==> src/rtl/counter_updown_n.sv <==
`default_nettype none
// ============================================================================
//  Module      : counter_updown_n
//  Description : Parametrised up/down counter with programmable modulus,
//                parallel load (clamped to MAX_VALUE), synchronous clear,
//                combinational terminal-count detect and sticky wrap flag.
//                Optional feature macro: COUNTER_SAT_EN adds a `saturate`
//                input that makes the counter hold at its bounds.
//  Revision    : 1.0  initial release
// ============================================================================
module counter_updown_n #(
    parameter int unsigned      WIDTH     = 4,
    parameter logic [WIDTH-1:0] MAX_VALUE = {WIDTH{1'b1}}
) (
`ifdef COUNTER_SAT_EN
    input  logic             saturate,
`endif
    input  logic             clock,
    input  logic             reset,
    input  logic [WIDTH-1:0] data,
    input  logic             up_down,
    input  logic             enable,
    input  logic             load,
    input  logic             clear,
    output logic [WIDTH-1:0] result,
    output logic             terminal_count,
    output logic             wrapped
);

    localparam logic [WIDTH-1:0] c_MAX  = MAX_VALUE;
    localparam logic [WIDTH-1:0] c_ZERO = '0;
    localparam logic [WIDTH-1:0] c_ONE  = {{(WIDTH-1){1'b0}}, 1'b1};

    logic [WIDTH-1:0] r_count;
    logic             r_wrapped;
    logic [WIDTH-1:0] w_count_nxt;
    logic             w_wrapped_nxt;
    logic [WIDTH-1:0] w_load_val;
    logic             w_at_bound;
    logic             w_sat;

`ifdef COUNTER_SAT_EN
    assign w_sat = saturate;
`else
    assign w_sat = 1'b0;
`endif

    // A load value above the top of the range is clamped so that the count
    // never leaves 0..MAX_VALUE.
    assign w_load_val = (data > c_MAX) ? c_MAX : data;

    // Sitting on the bound in the current direction: the next step wraps
    // (or holds, when saturating).
    assign w_at_bound = up_down ? (r_count == c_MAX) : (r_count == c_ZERO);

    assign terminal_count = enable & ~load & ~clear & w_at_bound;

    // Next-state selection: clear beats load beats count beats hold.
    always_comb begin
        w_count_nxt   = r_count;
        w_wrapped_nxt = r_wrapped;
        if (clear) begin
            w_count_nxt   = c_ZERO;
            w_wrapped_nxt = 1'b0;
        end else if (load) begin
            w_count_nxt   = w_load_val;
            w_wrapped_nxt = 1'b0;
        end else if (enable) begin
            if (w_at_bound) begin
                if (!w_sat) begin
                    w_count_nxt   = up_down ? c_ZERO : c_MAX;
                    w_wrapped_nxt = 1'b1;
                end
            end else begin
                w_count_nxt = up_down ? (r_count + c_ONE) : (r_count - c_ONE);
            end
        end
    end

    // State register with asynchronous active-low reset.
    always_ff @(posedge clock or negedge reset) begin
        if (!reset) begin
            r_count   <= c_ZERO;
            r_wrapped <= 1'b0;
        end else begin
            r_count   <= w_count_nxt;
            r_wrapped <= w_wrapped_nxt;
        end
    end

    assign result  = r_count;
    assign wrapped = r_wrapped;

endmodule
`default_nettype wire
==> config.mk <==
export PLATFORM = asap7
export DESIGN_NAME = counter_updown_n
export DESIGN_NICKNAME = d
export VERILOG_FILES = /design/src/rtl/counter_updown_n.sv
export SDC_FILE = /design/constraint.sdc
export NUM_CORES = 1
export LEC_CHECK = 0
export ABC_AREA = 1
export BUFFER_PORTS_ARGS = -buffer_cell BUFx4_ASAP7_75t_R
export CORE_AREA = 1.5 1.5 5.6 5.8
export CORNER = BC
export CTS_CLUSTER_DIAMETER = 8
export CTS_CLUSTER_SIZE = 30
export DETAILED_ROUTE_END_ITERATION = 12
export DIE_AREA = 0 0 7.1 7.3
export PLACE_DENSITY = 0.66
export SYNTH_ARGS = -nofsm -noshare
export SYNTH_HDL_FRONTEND = slang
export SYNTH_SLANG_ARGS = --single-unit
==> constraint.sdc <==
# times in ps, capacitances in fF
create_clock -name clock -period 230 [get_ports clock]
set_clock_uncertainty 10 [all_clocks]
set_input_delay 34.5 -clock clock [delete_from_list [all_inputs] [get_ports clock]]
set_output_delay 34.5 -clock clock [all_outputs]
set_load 0.5 [all_outputs]
==> asap7_excerpts/config.mk <==
# Some lines of asap7/config.mk
# The design's config.mk overrides what is set with ?=.
export DONT_USE_CELLS          = *x1p*_ASAP7* *xp*_ASAP7*
export DONT_USE_CELLS          += SDF* ICG*
export MIN_ROUTING_LAYER       ?= M2
export MIN_CLK_ROUTING_LAYER   ?= M4
export MAX_ROUTING_LAYER       ?= M7
==> asap7_excerpts/tech.lef <==
# Some lines of asap7/lef/asap7_tech_1x_201209.lef
LAYER M1
  TYPE ROUTING ;
  DIRECTION VERTICAL ;
  PITCH 0.036 ;
  WIDTH 0.018 ;
END M1
LAYER M2
  TYPE ROUTING ;
  DIRECTION HORIZONTAL ;
  WIDTH 0.018 ;
  PITCH 0.045 0.036 ;
END M2
LAYER M3
  TYPE ROUTING ;
  DIRECTION VERTICAL ;
  PITCH 0.036 ;
  WIDTH 0.018 ;
END M3
LAYER M4
  TYPE ROUTING ;
  DIRECTION HORIZONTAL ;
  PITCH 0.048 ;
  WIDTH 0.024 ;
END M4
LAYER M5
  TYPE ROUTING ;
  DIRECTION VERTICAL ;
  PITCH 0.048 ;
  WIDTH 0.024 ;
END M5
LAYER M6
  TYPE ROUTING ;
  DIRECTION HORIZONTAL ;
  PITCH 0.064 ;
  WIDTH 0.032 ;
END M6
LAYER M7
  TYPE ROUTING ;
  DIRECTION VERTICAL ;
  PITCH 0.064 ;
  WIDTH 0.032 ;
  TYPE ROUTING ;
  DIRECTION VERTICAL ;
END M7
# Some lines of asap7/lef/asap7sc7p5t_28_R_1x_220121a.lef
SITE asap7sc7p5t
  CLASS CORE ;
  SIZE 0.054 BY 0.270 ;
END asap7sc7p5t
==> asap7_excerpts/setRC.tcl <==
# Some lines of asap7/setRC.tcl
# kohm/um and fF/um, for estimates until the routed wires are extracted.
set_layer_rc -layer M2 -resistance 4.62311E-02 -capacitance 1.84542E-01
set_layer_rc -layer M3 -resistance 3.63251E-02 -capacitance 1.53955E-01
set_layer_rc -layer M4 -resistance 2.03083E-02 -capacitance 1.89434E-01
set_layer_rc -layer M5 -resistance 1.93005E-02 -capacitance 1.71593E-01
set_layer_rc -layer M6 -resistance 1.18619E-02 -capacitance 1.76146E-01
set_layer_rc -layer M7 -resistance 1.25311E-02 -capacitance 1.47030E-01
set_wire_rc -signal -resistance 3.23151E-02 -capacitance 1.73323E-01
set_wire_rc -clock -resistance 5.13971E-02 -capacitance 1.44549E-01
==> asap7_excerpts/cells.lib <==
/* An excerpt, not the whole library; the values are those that the flow read. Cells: for some kinds
   of gate, the type with the most instances after synthesis (run 1). It also covers part of the
   worst setup path after synthesis (run 1). Delay tables are given for some arcs of that path, cut
   to the rows and columns near its slews and loads. Where several tables fit an arc's edges, the
   slowest sets its delay; tables that set no delay on this path are left out. Units and nominal
   conditions, the same in each file, are given once. Other cells, attributes and tables are
   omitted. */
/* asap7/lib/NLDM/asap7sc7p5t_AO_RVT_FF_nldm_211120.lib.gz */
library (asap7sc7p5t_AO_RVT_FF_nldm_211120) {
  delay_model : table_lookup;
  capacitive_load_unit (1,ff);
  leakage_power_unit : "1pW";
  time_unit : "1ps";
  voltage_unit : "1V";
  input_threshold_pct_fall : 50;
  input_threshold_pct_rise : 50;
  nom_temperature : 0;
  nom_voltage : 0.77;
  output_threshold_pct_fall : 50;
  output_threshold_pct_rise : 50;
  slew_lower_threshold_pct_fall : 10;
  slew_lower_threshold_pct_rise : 10;
  slew_upper_threshold_pct_fall : 90;
  slew_upper_threshold_pct_rise : 90;
  operating_conditions (PVT_0P77V_0C) {
    process : 1;
    temperature : 0;
    voltage : 0.77;
  }
  cell (AOI21x1_ASAP7_75t_R) {
    area : 0.11664;
    leakage_power () {
      value : 80.7926;
    }
    pin (Y) {
      direction : output;
      function : "(!A1 * !B) + (!A2 * !B)";
    }
    pin (A1) {
      direction : input;
      capacitance : 1.23979;
      rise_capacitance : 1.22328;
      fall_capacitance : 1.23979;
    }
    pin (A2) {
      direction : input;
      capacitance : 1.08977;
      rise_capacitance : 1.08884;
      fall_capacitance : 1.08977;
    }
    pin (B) {
      direction : input;
      capacitance : 1.24162;
      rise_capacitance : 1.24162;
      fall_capacitance : 1.23913;
    }
  }
}
/* asap7/lib/NLDM/asap7sc7p5t_INVBUF_RVT_FF_nldm_220122.lib.gz */
library (asap7sc7p5t_INVBUF_RVT_FF_nldm_211120) {
  lu_table_template (delay_template_7x7_x1) {
    variable_1 : input_net_transition;
    variable_2 : total_output_net_capacitance;
  }
  cell (INVx1_ASAP7_75t_R) {
    area : 0.04374;
    leakage_power () {
      value : 32.6162;
    }
    pin (Y) {
      direction : output;
      function : "!A";
      timing () {
        related_pin : "A";
        timing_sense : negative_unate;
        timing_type : combinational;
        cell_rise (delay_template_7x7_x1) {
          index_1 ("40, 80");
          index_2 ("1.44, 2.88, 5.76");
          values ( \
            "15.3862, 21.4407, 30.6086", \
            "20.7902, 28.861, 41.2033" \
          );
        }
      }
    }
    pin (A) {
      direction : input;
      capacitance : 0.683716;
      rise_capacitance : 0.683678;
      fall_capacitance : 0.683716;
    }
  }
}
/* asap7/lib/NLDM/asap7sc7p5t_OA_RVT_FF_nldm_211120.lib.gz */
library (asap7sc7p5t_OA_RVT_FF_nldm_211120) {
  cell (OAI21x1_ASAP7_75t_R) {
    area : 0.11664;
    leakage_power () {
      value : 91.5746;
    }
    pin (Y) {
      direction : output;
      function : "(!A1 * !A2) + (!B)";
    }
    pin (A1) {
      direction : input;
      capacitance : 1.23921;
      rise_capacitance : 1.23921;
      fall_capacitance : 1.22492;
    }
    pin (A2) {
      direction : input;
      capacitance : 1.07892;
      rise_capacitance : 1.07761;
      fall_capacitance : 1.07892;
    }
    pin (B) {
      direction : input;
      capacitance : 1.37889;
      rise_capacitance : 1.37827;
      fall_capacitance : 1.37889;
    }
  }
}
/* asap7/lib/NLDM/asap7sc7p5t_SIMPLE_RVT_FF_nldm_211120.lib.gz */
library (asap7sc7p5t_SIMPLE_RVT_FF_nldm_250407) {
  lu_table_template (delay_template_7x7) {
    variable_1 : input_net_transition;
    variable_2 : total_output_net_capacitance;
  }
  cell (FAx1_ASAP7_75t_R) {
    area : 0.20412;
    pin (CON) {
      direction : output;
      function : "(!A * !B) + (!A * !CI) + (!B * !CI)";
    }
    pin (SN) {
      direction : output;
      function : "(A * B * !CI) + (A * !B * CI) + (!A * B * CI) + (!A * !B * !CI)";
      timing () {
        related_pin : "CON";
        timing_sense : negative_unate;
        timing_type : combinational_rise;
        when : "(!A * !B * CI)";
        cell_rise (delay_template_7x7) {
          index_1 ("20, 40, 80");
          index_2 ("0.72, 1.44");
          values ( \
            "12.8218, 16.15", \
            "16.6515, 21.0538", \
            "21.8325, 27.6352" \
          );
        }
      }
    }
    pin (A) {
      direction : input;
      capacitance : 2.04328;
      rise_capacitance : 2.04328;
      fall_capacitance : 2.0414;
    }
    pin (B) {
      direction : input;
      capacitance : 2.24198;
      rise_capacitance : 2.23871;
      fall_capacitance : 2.24198;
    }
    pin (CI) {
      direction : input;
      capacitance : 1.65129;
      rise_capacitance : 1.64904;
      fall_capacitance : 1.65129;
    }
  }
  cell (NOR2x1_ASAP7_75t_R) {
    area : 0.08748;
    pin (Y) {
      direction : output;
      function : "(!A * !B)";
      timing () {
        related_pin : "A";
        timing_sense : negative_unate;
        timing_type : combinational;
        cell_fall (delay_template_7x7) {
          index_1 ("10, 20, 40");
          index_2 ("0.72, 1.44");
          values ( \
            "8.47459, 10.2766", \
            "10.7685, 13.0528", \
            "13.8616, 16.8677" \
          );
        }
      }
    }
    pin (A) {
      direction : input;
      capacitance : 1.08944;
      rise_capacitance : 1.05275;
      fall_capacitance : 1.08944;
    }
    pin (B) {
      direction : input;
      capacitance : 1.10419;
      rise_capacitance : 1.10419;
      fall_capacitance : 1.10223;
    }
  }
}
/* asap7/lib/NLDM/asap7sc7p5t_SEQ_RVT_FF_nldm_220123.lib */
library (asap7sc7p5t_SEQ_RVT_FF_nldm_220123) {
  lu_table_template (delay_template_7x7) {
    variable_1 : input_net_transition;
    variable_2 : total_output_net_capacitance;
  }
  cell (DFFASRHQNx1_ASAP7_75t_R) {
    area : 0.37908;
    leakage_power () {
      value : 190.671;
    }
    pin (QN) {
      direction : output;
      function : "IQN";
      timing () {
        related_pin : "CLK";
        timing_sense : non_unate;
        timing_type : rising_edge;
        cell_fall (delay_template_7x7) {
          index_1 ("5, 10");
          index_2 ("5.76, 11.52");
          values ( \
            "56.3899, 71.9257", \
            "57.9249, 73.4601" \
          );
        }
      }
    }
    pin (CLK) {
      direction : input;
      capacitance : 0.503152;
      rise_capacitance : 0.503152;
      fall_capacitance : 0.502958;
    }
    pin (D) {
      direction : input;
      capacitance : 0.623429;
      rise_capacitance : 0.623429;
      fall_capacitance : 0.620511;
    }
    pin (RESETN) {
      direction : input;
      capacitance : 0.802909;
      rise_capacitance : 0.802909;
      fall_capacitance : 0.800303;
    }
    pin (SETN) {
      direction : input;
      capacitance : 1.16446;
      rise_capacitance : 1.16211;
      fall_capacitance : 1.16446;
    }
    ff (IQN,IQNN) {
      clear : "!SETN";
      clocked_on : "CLK";
      next_state : "!D";
      preset : "!RESETN";
    }
  }
}
* Word level (Yosys, flattened, before mapping)
Cells that the tools add are included.
Cells by class: eq/ne operators 1, bitwise operators 5, $add $sub $neg 2, mux-type cells 11, reductions and logical operators 4
Operators with widths (count):
- 4-bit two-way mux | 6
- 3-bit nonzero test | 2
- 1-bit two-way mux | 5
- 4-bit by 1-bit adder with 4-bit output, second input constant | 1
- 4-bit == test, second input constant | 1
- 4-bit logical NOT | 1
- 4-bit by 1-bit subtractor with 4-bit output, second input constant | 1
- 1-bit bitwise AND | 3
- 1-bit NOT | 2
- 2-bit AND reduction | 1
Word-level totals: bits in registers 5, output and inout port bits 6, word-level logic and storage cells 25, input bits 10

* Logic depth before layout (Yosys ltp)
Gate-level depths: netlist (run 1).
depth in word-level cells 6, gate-level depth with buffers 6, depth with buffers taken out 5

* Least setup slack after synthesis (run 1)
No wires, ideal clock.
path type register -> register, from reg r_count[1] (netlist: result[1]), to reg r_count[1] (netlist: result[1]), cell stages (with the launch flop) 6, data arrival time 162.2 ps, path buffers 0, required time 214.3 ps, path slack 52.1 ps, cell sequence DFFASRHQNx1 INVx1 FAx1 NOR2x1 AO21x1 AO32x1
On the way: cells in the longest elaborated chain, start to end 6, elaborated cells on any way between the ends 10
Ends and longest elaborated chain:
- start: declaration | RTL line 34 | logic [WIDTH-1:0] r_count;
- start signal: assignment | RTL line 83 | r_count <= c_ZERO;
- start signal: assignment | RTL line 86 | r_count <= w_count_nxt;
- 4-bit by 1-bit subtractor with 4-bit output (tied with other cells) | RTL line 75 | w_count_nxt = up_down ? (r_count + c_ONE) : (r_count - c_ONE);
- 4-bit two-way mux / 1-bit two-way mux (equally long branches) | RTL line 75, 54
- 4-bit two-way mux (*) | RTL line 69 | if (w_at_bound) begin
- 4-bit two-way mux (*) | RTL line 68 | end else if (enable) begin
- 4-bit two-way mux (*) | RTL line 65 | end else if (load) begin
- 4-bit two-way mux (*) | RTL line 62 | if (clear) begin
Mark *: on every way between the ends. The rest lies on a longest branch, timed or not. The select of a mux whose other input is x is not followed. A chain may end at the register's enable or synchronous reset.

* Final worst setup path (run 1)
from reg r_count[2] (netlist: result[2]), to out terminal_count
On the way: cells in the longest elaborated chain, start to end 3, elaborated cells on any way between the ends 4
Ends and longest elaborated chain:
- 4-bit == test / 4-bit logical NOT (equally long branches) | RTL line 54 | assign w_at_bound = up_down ? (r_count == c_MAX) : (r_count == c_ZERO);
- 1-bit two-way mux (*) | RTL line 54
- 1-bit bitwise AND (*) | RTL line 56 | assign terminal_count = enable & ~load & ~clear & w_at_bound;
- end: declaration | RTL line 26 | output logic terminal_count,
Mark *: on every way between the ends. The rest lies on a longest branch, timed or not.

* Use of the excerpt's cells after synthesis (run 1)
Instances and area:
- INVx1 | count 7, total area 0.306 sq um
- OAI21x1 | count 6, total area 0.700 sq um
- DFFASRHQNx1 | count 5, total area 1.895 sq um
- AOI21x1 | count 3, total area 0.350 sq um
- NOR2x1 | count 3, total area 0.262 sq um
- FAx1 | count 1, total area 0.204 sq um
- types not in the excerpt (17) | count 25, total area 2.887 sq um
- total | count 50, total area 6.605 sq um

* Worst setup path after synthesis (run 1), arc by arc
No wires, ideal clock.
Launch: path type register -> register, clock arrival at the launching flip-flop 0.0 ps
Arc by arc:
- DFFASRHQNx1 | arc CLK->QN, transitions rise->fall, input transition 0.0 ps, fanout 4, load capacitance 5.91 fF, arc delay 55.3 ps
- INVx1 | arc A->Y, transitions fall->rise, input transition 41.2 ps, fanout 3, load capacitance 2.70 fF, arc delay 20.9 ps
- FAx1 | arc CI->CON, transitions rise->fall, input transition 25.8 ps, fanout 1, load capacitance 1.64 fF, arc delay 20.8 ps
- FAx1 | arc CON->SN, transitions fall->rise, input transition 28.4 ps, fanout 1, load capacitance 1.05 fF, arc delay 16.2 ps
- NOR2x1 | arc A->Y, transitions rise->fall, input transition 32.1 ps, fanout 1, load capacitance 0.63 fF, arc delay 12.3 ps
- AO21x1 | arc B->Y, transitions fall->fall, input transition 13.0 ps, fanout 1, load capacitance 0.44 fF, arc delay 15.9 ps
- AO32x1 | arc B2->Y, transitions fall->fall, input transition 5.9 ps, fanout 1, load capacitance 0.62 fF, arc delay 20.9 ps
End of the path: data arrival time 162.2 ps, required time 214.3 ps, path slack 52.1 ps

==> run_results.csv, run 1 <==
group,metric,value,unit
cells_and_area,drive_gt1_frac,0.438,
critical_path,start_kind,"register",
critical_path,path_cells,"NAND3x2 -> NOR3x1 -> OAI21x1 -> INVx1 -> BUFx4",
cts,cts_tree,"built",
drt,wl,120,um
grt,grt_pass1_wl,205,um
drt,via_per_inst,4.53,
placed_design,pre_cts_ws,39.8,ps
cts,cts_root_buffer,"BUFx2",
drt,final_antenna_net_count,0,
logic_synthesis,synth_area,6.61,um2
timing,max_slew_margin,0.822,
drt,m2_length,43,um
critical_path,slowest_stage,"DFFASRHQNx1",
critical_path,required,186,ps
timing,rsz0062_at_grt,"no",
cts,clock_latency,26,ps
power_and_ir_drop,power.density,12200,nW/um2
grt,grt_max_degree,7,
cts,cts_buffers,3,
logic_synthesis,synthDistinctLibCells,23,
cts,path_clk_slew,9,ps
critical_path,crit_arrival,174,ps
power_and_ir_drop,irDropWorstVdd,3.30,mV
floorplan,initial_core_util,0.403,
critical_path,reg2reg_depth,5,
logic_synthesis,synth_area_per_cell,0.132,um2
floorplan,die_width,7.10,um
placed_design,io_buffer_count,15,
critical_path,slowest_delay,62,ps
cells_and_area,diodes,0,
logic_synthesis,synth_seq_cells,5,
grt,grt-ovfl-total,0,
timing,max_freq,4.59,GHz
floorplan,die_area,51.8,um2
timing,tns,0,ps
placed_design,routabilityCongestion,0.508,
flow_run,max_cap_violations,0,
drt,wl_m3,52,um
floorplan,core-area,16.4,um2
logic_synthesis,synth-seq-area-share,0.287,
logic_synthesis,yosys_warnings,1,
logic_synthesis,synth_area_leaders,"DFFASRHQNx1, OAI21x1, AOI21x1",
floorplan,io_pins,16,
logic_synthesis,postSynthCellCount,50,
critical_path,cp_num_buf_inv,2,
critical_path,end_kind,"output port",
drt,dr.first_iter.drc_count,9,
drt,dr.pass1.iters,2,
timing,setup_viol,0,
power_and_ir_drop,leakagePower,4.62,nW
critical_path,crit_family,"flip-flops",
floorplan,die_h,7.30,um
critical_path,cp_num_cells,5,
drt,dr.max_layer_used,"M5",
cts,cts_resized,0,
cells_and_area,areaGrowthSynthToFinish,42.4,%
timing,finalCriticalPeriod,218,ps
timing,period_share,0.948,
cts,htree_levels,1,
critical_path,critPathMaxFanout,4,
floorplan,num_rows,15,
critical_path,r2r-start,"result[0]$_DFFE_PN0P_",
cts,clk_path_buf_depth,2,
timing,final_max_slew_viol_count,0,
outcome,status,"complete, no violations",
placed_design,dp_hpwl,108,um
min_path,hp-class,"in2async",
logic_synthesis,yosysTopAreaCell,"DFFASRHQNx1",
drt,avgRoutedWirePerCell,1.17,um
drt,vias,467,
drt,drc,0,
timing,final-hold-violation-count,0,
cts,clock_sinks,5,
cells_and_area,num-nets-final,85,
grt,grt_pass1_vias,488,
timing,finalWorstSetupSlack,12.0,ps
critical_path,worstSetupPathType,"reg2out",
logic_synthesis,async_reset_ff_frac,1.00,
logic_synthesis,synthFlopType,"DFFASRHQNx1",
critical_path,critPathLaunch,"result[2]$_DFFE_PN0P_",
timing,worst_pin_slew,57.1,ps
grt,grt_usage,0.0316,
drt,wl_m4,16,um
logic_synthesis,synth_top_area_frac,0.287,
-- worst register-to-register path, stage by stage (launching register included) --
cell and delay (ps):
DFFASRHQNx1 61, INVx1 25, FAx1 41, NOR2x1 13, AO21x1 16, AO32x1 21
-- worst paths after layout --
check,to,slack [ps]
max in group asynchronous,result[1]$_DFFE_PN0P_,192
min in group clock,result[1]$_DFFE_PN0P_,26
max,terminal_count,12
max reg2reg,result[1]$_DFFE_PN0P_,39
min reg2reg,wrapped$_DFFE_PN0P_,28
min,result[2]$_DFFE_PN0P_,6
-- placed cells by master (no fill, tap or decap) --
| cell type | count |
|---|---|
| BUFx4 | 15 |
| INVx1 | 7 |
| OAI21x1 | 6 |
| BUFx2 | 5 |
| DFFASRHQNx1 | 5 |
| TIEHIx1 | 5 |
| INVx2 | 3 |
| NOR2x1 | 3 |
| AND2x2 | 3 |
| AOI21x1 | 3 |
| AO21x1 | 3 |
| NOR3x1 | 2 |
| XOR2x1 | 2 |
| NAND3x2 | 1 |
| AND3x1 | 1 |
| INVx5 | 1 |
| AO21x2 | 1 |
| AO32x1 | 1 |
| NAND2x1 | 1 |
| XNOR2x2 | 1 |
| OA21x2 | 1 |
| NAND2x2 | 1 |
| AO22x1 | 1 |
| FAx1 | 1 |
-- Yosys cell counts, types with 2 or more instances --
cell type and number:
AND2x2 3, NOR3x1 2, XOR2x1 2, INVx2 3, DFFASRHQNx1 5, NOR2x1 3, INVx1 7, OAI21x1 6
AO21x1 3, AOI21x1 3
-- cells by family after synthesis --
group                      count (synthesis)  synth area share
xor gates and xnor gates                   3            0.0773
and+or+nand+nor                           12             0.221
adders and majority gates                  1            0.0309
AOI/OAI and AO/OA                         16             0.267
other                                      1           0.00662
DFF                                        5             0.287
buffers and inverters                     12             0.110
-- power breakdown --
part | internal [mW] | switching [mW]
Combinational | 0.0245 | 0.0220
Sequential | 0.0260 | 0.00591
Clock | 0.0228 | 0.0134
-- routing by layer --
metal,track usage,vias to the layer above
M5,0.0170,0
M3,0.0574,28
M1,-,193
M4,0.0219,6
M6,0,0
M7,0,-
M2,0.0600,240
-- registers in the layout (all words and copies together), names as in the netlist --
register  cells
result        4
wrapped       1
-- through the flow --
stage	power (mW)	hold WS, ps	utilization	cells	cell area, um2
2_1_floorplan	0.0648	7.60	-	54	6.78
3_3_place_gp	0.0790	25.1	0.551	98	9.04
3_5_place_dp	0.0787	25.3	0.551	98	9.04
4_1_cts	0.116	6.44	0.573	103	9.40
5_1_grt	0.119	6.62	0.573	103	9.40
6_report	0.115	6.46	0.573	103	9.40
-- layout make-up --
| cell class | count | area, um2 |
|---|---|---|
| Tap cell | 30 | 0.875 |
| Fill cell | 97 | 7.00 |
| Tie cell | 5 | 0.219 |
| Inverter | 11 | 0.583 |
| Sequential cell | 5 | 1.90 |
| Timing Repair Buffer | 16 | 1.60 |
| Multi-Input combinational cell | 32 | 3.94 |
| Clock buffer | 4 | 0.292 |
-- repair_timing --
action / CTS / global route
hold buffers: 1 / 0
hold endpoints to repair: 5 / 0
setup buffers: 0 / 0
No activity file was read; power rests on OpenSTA's default activity.
==> run 2, diff against run 1 <==
- BUFFER_PORTS_ARGS: -buffer_cell BUFx4_ASAP7_75t_R -> unset
- DONT_BUFFER_PORTS: unset -> 1
- PLACE_DENSITY: 0.66 -> unset
==> run_results.csv, run 2 (same netlist as run 1, synthesis figures left out) <==
group,metric,value,unit
drt,wl,120,um
power_and_ir_drop,irDropWorstVdd,1.99,mV
grt,grt_pass1_wl,196,um
cts,cts_buffers,3,
timing,max_slew_margin,0.830,
placed_design,place_area,7.60,um2
timing,worst_pin_slew,54.5,ps
outcome,status,"complete, no violations",
cells_and_area,final_core_util,0.490,
cts,path_clk_slew,10,ps
critical_path,crit_family,"flip-flops",
critical_path,worstSetupPathType,"reg2out",
critical_path,slowest_stage,"DFFASRHQNx1",
floorplan,die_width,7.10,um
grt,grt_max_degree,7,
drt,final_antenna_net_count,0,
critical_path,cp_num_buf_inv,1,
cells_and_area,final_common_cell,"INVx1",
cells_and_area,drive_gt1_frac,0.317,
grt,grt-ovfl-total,0,
floorplan,die_area,51.8,um2
timing,fin_hold_ws,3.72,ps
cells_and_area,layout_common_cells,"INVx1, OAI21x1, BUFx2",
grt,grt_pass1_vias,428,
critical_path,slowest_delay,62,ps
cts,cts_root_buffer,"BUFx2",
cts,htree_levels,1,
cts,cts_resized,0,
cells_and_area,diodes,0,
floorplan,num_rows,15,
placed_design,placed_cells,84,
cells_and_area,fin_cells,90,
cells_and_area,areaGrowthSynthToFinish,21.6,%
cells_and_area,final_cell_area,8.03,um2
cts,cts_tree,"built",
cells_and_area,num-nets-final,72,
power_and_ir_drop,leakagePower,3.57,nW
drt,vias,429,
critical_path,path_cells,"NAND3x2 -> NOR3x1 -> OAI21x1 -> INVx1",
timing,rsz0062_at_grt,"no",
critical_path,critPathMaxFanout,4,
cts,clk_path_buf_depth,2,
placed_design,dp_hpwl,106,um
min_path,hp-class,"in2async",
grt,grt_usage,0.0319,
timing,finalCriticalPeriod,198,ps
floorplan,core-area,16.4,um2
cts,postCtsSetupBuffers,0,
floorplan,die_h,7.30,um
drt,dr.pass1.iters,2,
flow_run,max_cap_violations,0,
timing,period_share,0.862,
drt,dr.first_iter.drc_count,3,
timing,final-hold-violation-count,0,
cells_and_area,largest_reg_flops,4,
timing,final_max_slew_viol_count,0,
power_and_ir_drop,power.density,13000,nW/um2
critical_path,crit_arrival,154,ps
floorplan,initial_core_util,0.403,
critical_path,required,186,ps
cts,clock_sinks,5,
cts,clock_latency,26,ps
drt,drc,0,
critical_path,r2r_setup_slack,43,ps
cts,hold_buffers,2,
timing,max_freq,5.04,GHz
critical_path,start_kind,"register",
placed_design,io_buffer_count,0,
drt,avgRoutedWirePerCell,1.33,um
timing,setup_viol,0,
critical_path,end_kind,"output port",
floorplan,io_pins,16,
drt,via_per_inst,4.77,
timing,tns,0,ps
placed_design,routabilityCongestion,0.491,
[run 2: cell types whose count changed in the layout (fill, tap and decap cells not counted), sizes merged]
cell,before,now
BUF,20,7
[run 2: worst paths after layout]
path | depth (start not counted) | to | startpoint
min in group clock | 3 | wrapped$_DFFE_PN0P_ | enable
min reg2reg | 1 | wrapped$_DFFE_PN0P_ | wrapped$_DFFE_PN0P_
max | 4 | terminal_count | result[2]$_DFFE_PN0P_
min | 2 | result[2]$_DFFE_PN0P_ | reset
max reg2reg | 5 | result[1]$_DFFE_PN0P_ | result[1]$_DFFE_PN0P_
max in group asynchronous | 2 | wrapped$_DFFE_PN0P_ | reset
[run 2: where the power goes]
part           total, mW  switching, mW  internal, mW
logic             0.0366         0.0201        0.0165
clock network     0.0369         0.0141        0.0228
registers         0.0306        0.00460        0.0260
[run 2: through the flow]
stage | total power [mW] | worst slack, ps
after detailed placement | 0.0666 | 43.9
after global routing | 0.109 | 24.4
after floorplan | 0.0648 | 52.1
after global placement | 0.0667 | 43.9
final | 0.104 | 31.7
after CTS | 0.105 | 30.0
[run 2: layout make-up]
class / count / area, um2
Clock buffer: 4 / 0.292
Fill cell: 108 / 8.37
Inverter: 11 / 0.583
Multi-Input combinational cell: 32 / 3.94
Sequential cell: 5 / 1.90
Tap cell: 30 / 0.875
Tie cell: 5 / 0.219
Timing Repair Buffer: 3 / 0.233
[run 2: per-layer routing]
metal	up-vias	wire (um)	GRT usage
M2	223	39	0.0572
M5	0	7	0.0212
M7	-	0	0
M6	0	0	0
M3	32	55	0.0593
M1	167	-	-
M4	7	17	0.0203
==> run 3, diff against run 2 <==
- clock period: 230 -> 200 ps (I/O delays scaled with it)
==> run_results.csv, run 3 (same netlist as run 1, synthesis figures left out) <==
group,metric,value,unit
outcome,status,"complete, no violations",
timing,max_freq,5.44,GHz
floorplan,initial_core_util,0.403,
cells_and_area,layout_common_cells,"INVx1, BUFx2, OAI21x1",
critical_path,critPathLaunch,"result[0]$_DFFE_PN0P_",
cells_and_area,multi_input_area,3.94,um2
critical_path,start_kind,"register",
cells_and_area,largest_reg_flops,4,
placed_design,io_buffer_count,0,
min_path,min_from,"clear",
cells_and_area,drive_gt1_frac,0.359,
cts,cts_buffers,3,
cts,clock_latency,27,ps
cells_and_area,areaGrowthSynthToFinish,26.7,%
cts,cts_resized,0,
timing,fin_hold_ws,3.74,ps
drt,dr.first_iter.drc_count,20,
drt,final_antenna_net_count,0,
cells_and_area,num-nets-final,76,
placed_design,routabilityCongestion,0.488,
critical_path,worstSetupPathType,"reg2out",
cts,clock_sinks,5,
cts,cts_root_buffer,"BUFx2",
critical_path,critPathMaxFanout,4,
drt,drc,0,
cts,cts_tree,"built",
floorplan,io_pins,16,
min_path,hp-class,"in2reg",
timing,max_slew_margin,0.887,
floorplan,num_rows,15,
drt,via_per_inst,4.89,
drt,wl,126,um
timing,final_max_slew_viol_count,0,
critical_path,r2r-start,"result[0]$_DFFE_PN0P_",
cells_and_area,fillCellCount,111,
timing,rsz0062_at_grt,"no",
placed_design,dp_hpwl,109,um
cts,clk_path_buf_depth,2,
grt,grt_pass1_wl,207,um
power_and_ir_drop,irDropWorstVdd,2.32,mV
critical_path,required,160,ps
drt,dr.pass1.iters,2,
floorplan,core-area,16.4,um2
grt,grt-ovfl-total,0,
timing,setup_viol,0,
cts,path_clk_slew,10,ps
drt,avgRoutedWirePerCell,1.34,um
timing,period_share,0.918,
critical_path,crit_arrival,144,ps
floorplan,die_area,51.8,um2
critical_path,end_kind,"output port",
cts,htree_levels,1,
cells_and_area,layout.area.seq,1.90,um2
cells_and_area,diodes,0,
timing,finalCriticalPeriod,184,ps
timing,worst_pin_slew,36.1,ps
floorplan,die_width,7.10,um
drt,vias,460,
grt,grt_pass1_vias,471,
grt,grt_max_degree,7,
grt,grt_usage,0.0326,
timing,tns,0,ps
timing,final-hold-violation-count,0,
floorplan,die_h,7.30,um
power_and_ir_drop,leakagePower,3.92,nW
flow_run,max_cap_violations,0,
power_and_ir_drop,power.density,14900,nW/um2
-- run 3: cell types whose count changed in the layout (fill, tap and decap cells not counted) --
cell	before	now
BUFx3	1	4
BUFx2	6	7
-- run 3: per-layer routing --
metal  global-route usage  vias to the layer above  wire [um]
M1                      -                      176          -
M2                 0.0579                      250         43
M3                 0.0567                       23         54
M4                 0.0211                       11         17
M5                 0.0271                        0         10
M6                      0                        0          0
M7                      0                        -          0
-- run 3: what timing repair did --
item / 4_1_cts / 5_1_grt
setup buffers: 0 / 2
endpoints found under the setup margin: 0 / 1
hold buffers: 3 / 0
endpoints found under the hold margin: 5 / 0
-- run 3: final cells by class --
class / instances / share of cell area
tie: 5 / 0.0261
sequential: 5 / 0.226
tap: 30 / 0.105
multi-input combinational: 32 / 0.470
inverter: 11 / 0.0697
clock buffer: 4 / 0.0348
timing repair buffer: 7 / 0.0679
-- run 3: through the flow --
stage                     std cells  total power [mW]  instance area [um2]  utilization  setup slack (ps)
after CTS                        92             0.123                 8.19        0.500              4.54
after floorplan                  54            0.0745                 6.78            -              22.1
after detailed placement         85            0.0778                 7.68        0.468              34.5
after global placement           85            0.0778                 7.68        0.468              34.5
after global routing             94             0.129                 8.37        0.510              11.7
final                            94             0.124                 8.37        0.510              16.3
-- run 3: critical path, cell delays in order (launching register included) --
cell and delay (ps):
DFFASRHQNx1 42, BUFx3 21, NOR3x1 13, AND3x1 22, OAI21x1 11, INVx1 8
-- run 3: path summary, 6_finish.rpt --
kind                                         end  slack, ps  cells past startpoint
max                               terminal_count         16                      5
min                        result[1]$_DFFE_PN0P_          4                      2
max reg2reg                result[1]$_DFFE_PN0P_         36                      5
min reg2reg                  wrapped$_DFFE_PN0P_         28                      1
max in group asynchronous  result[1]$_DFFE_PN0P_        158                      3
min in group asynchronous  result[2]$_DFFE_PN0P_         11                      3
-- run 3: report_power, final --
part           leakage, nW  total (mW)  switching (mW)  internal [mW]
combinational         3.21      0.0497          0.0274         0.0223
clock                0.174      0.0428          0.0166         0.0262
sequential           0.536      0.0318         0.00189         0.0299
total                 3.92       0.124          0.0459         0.0784
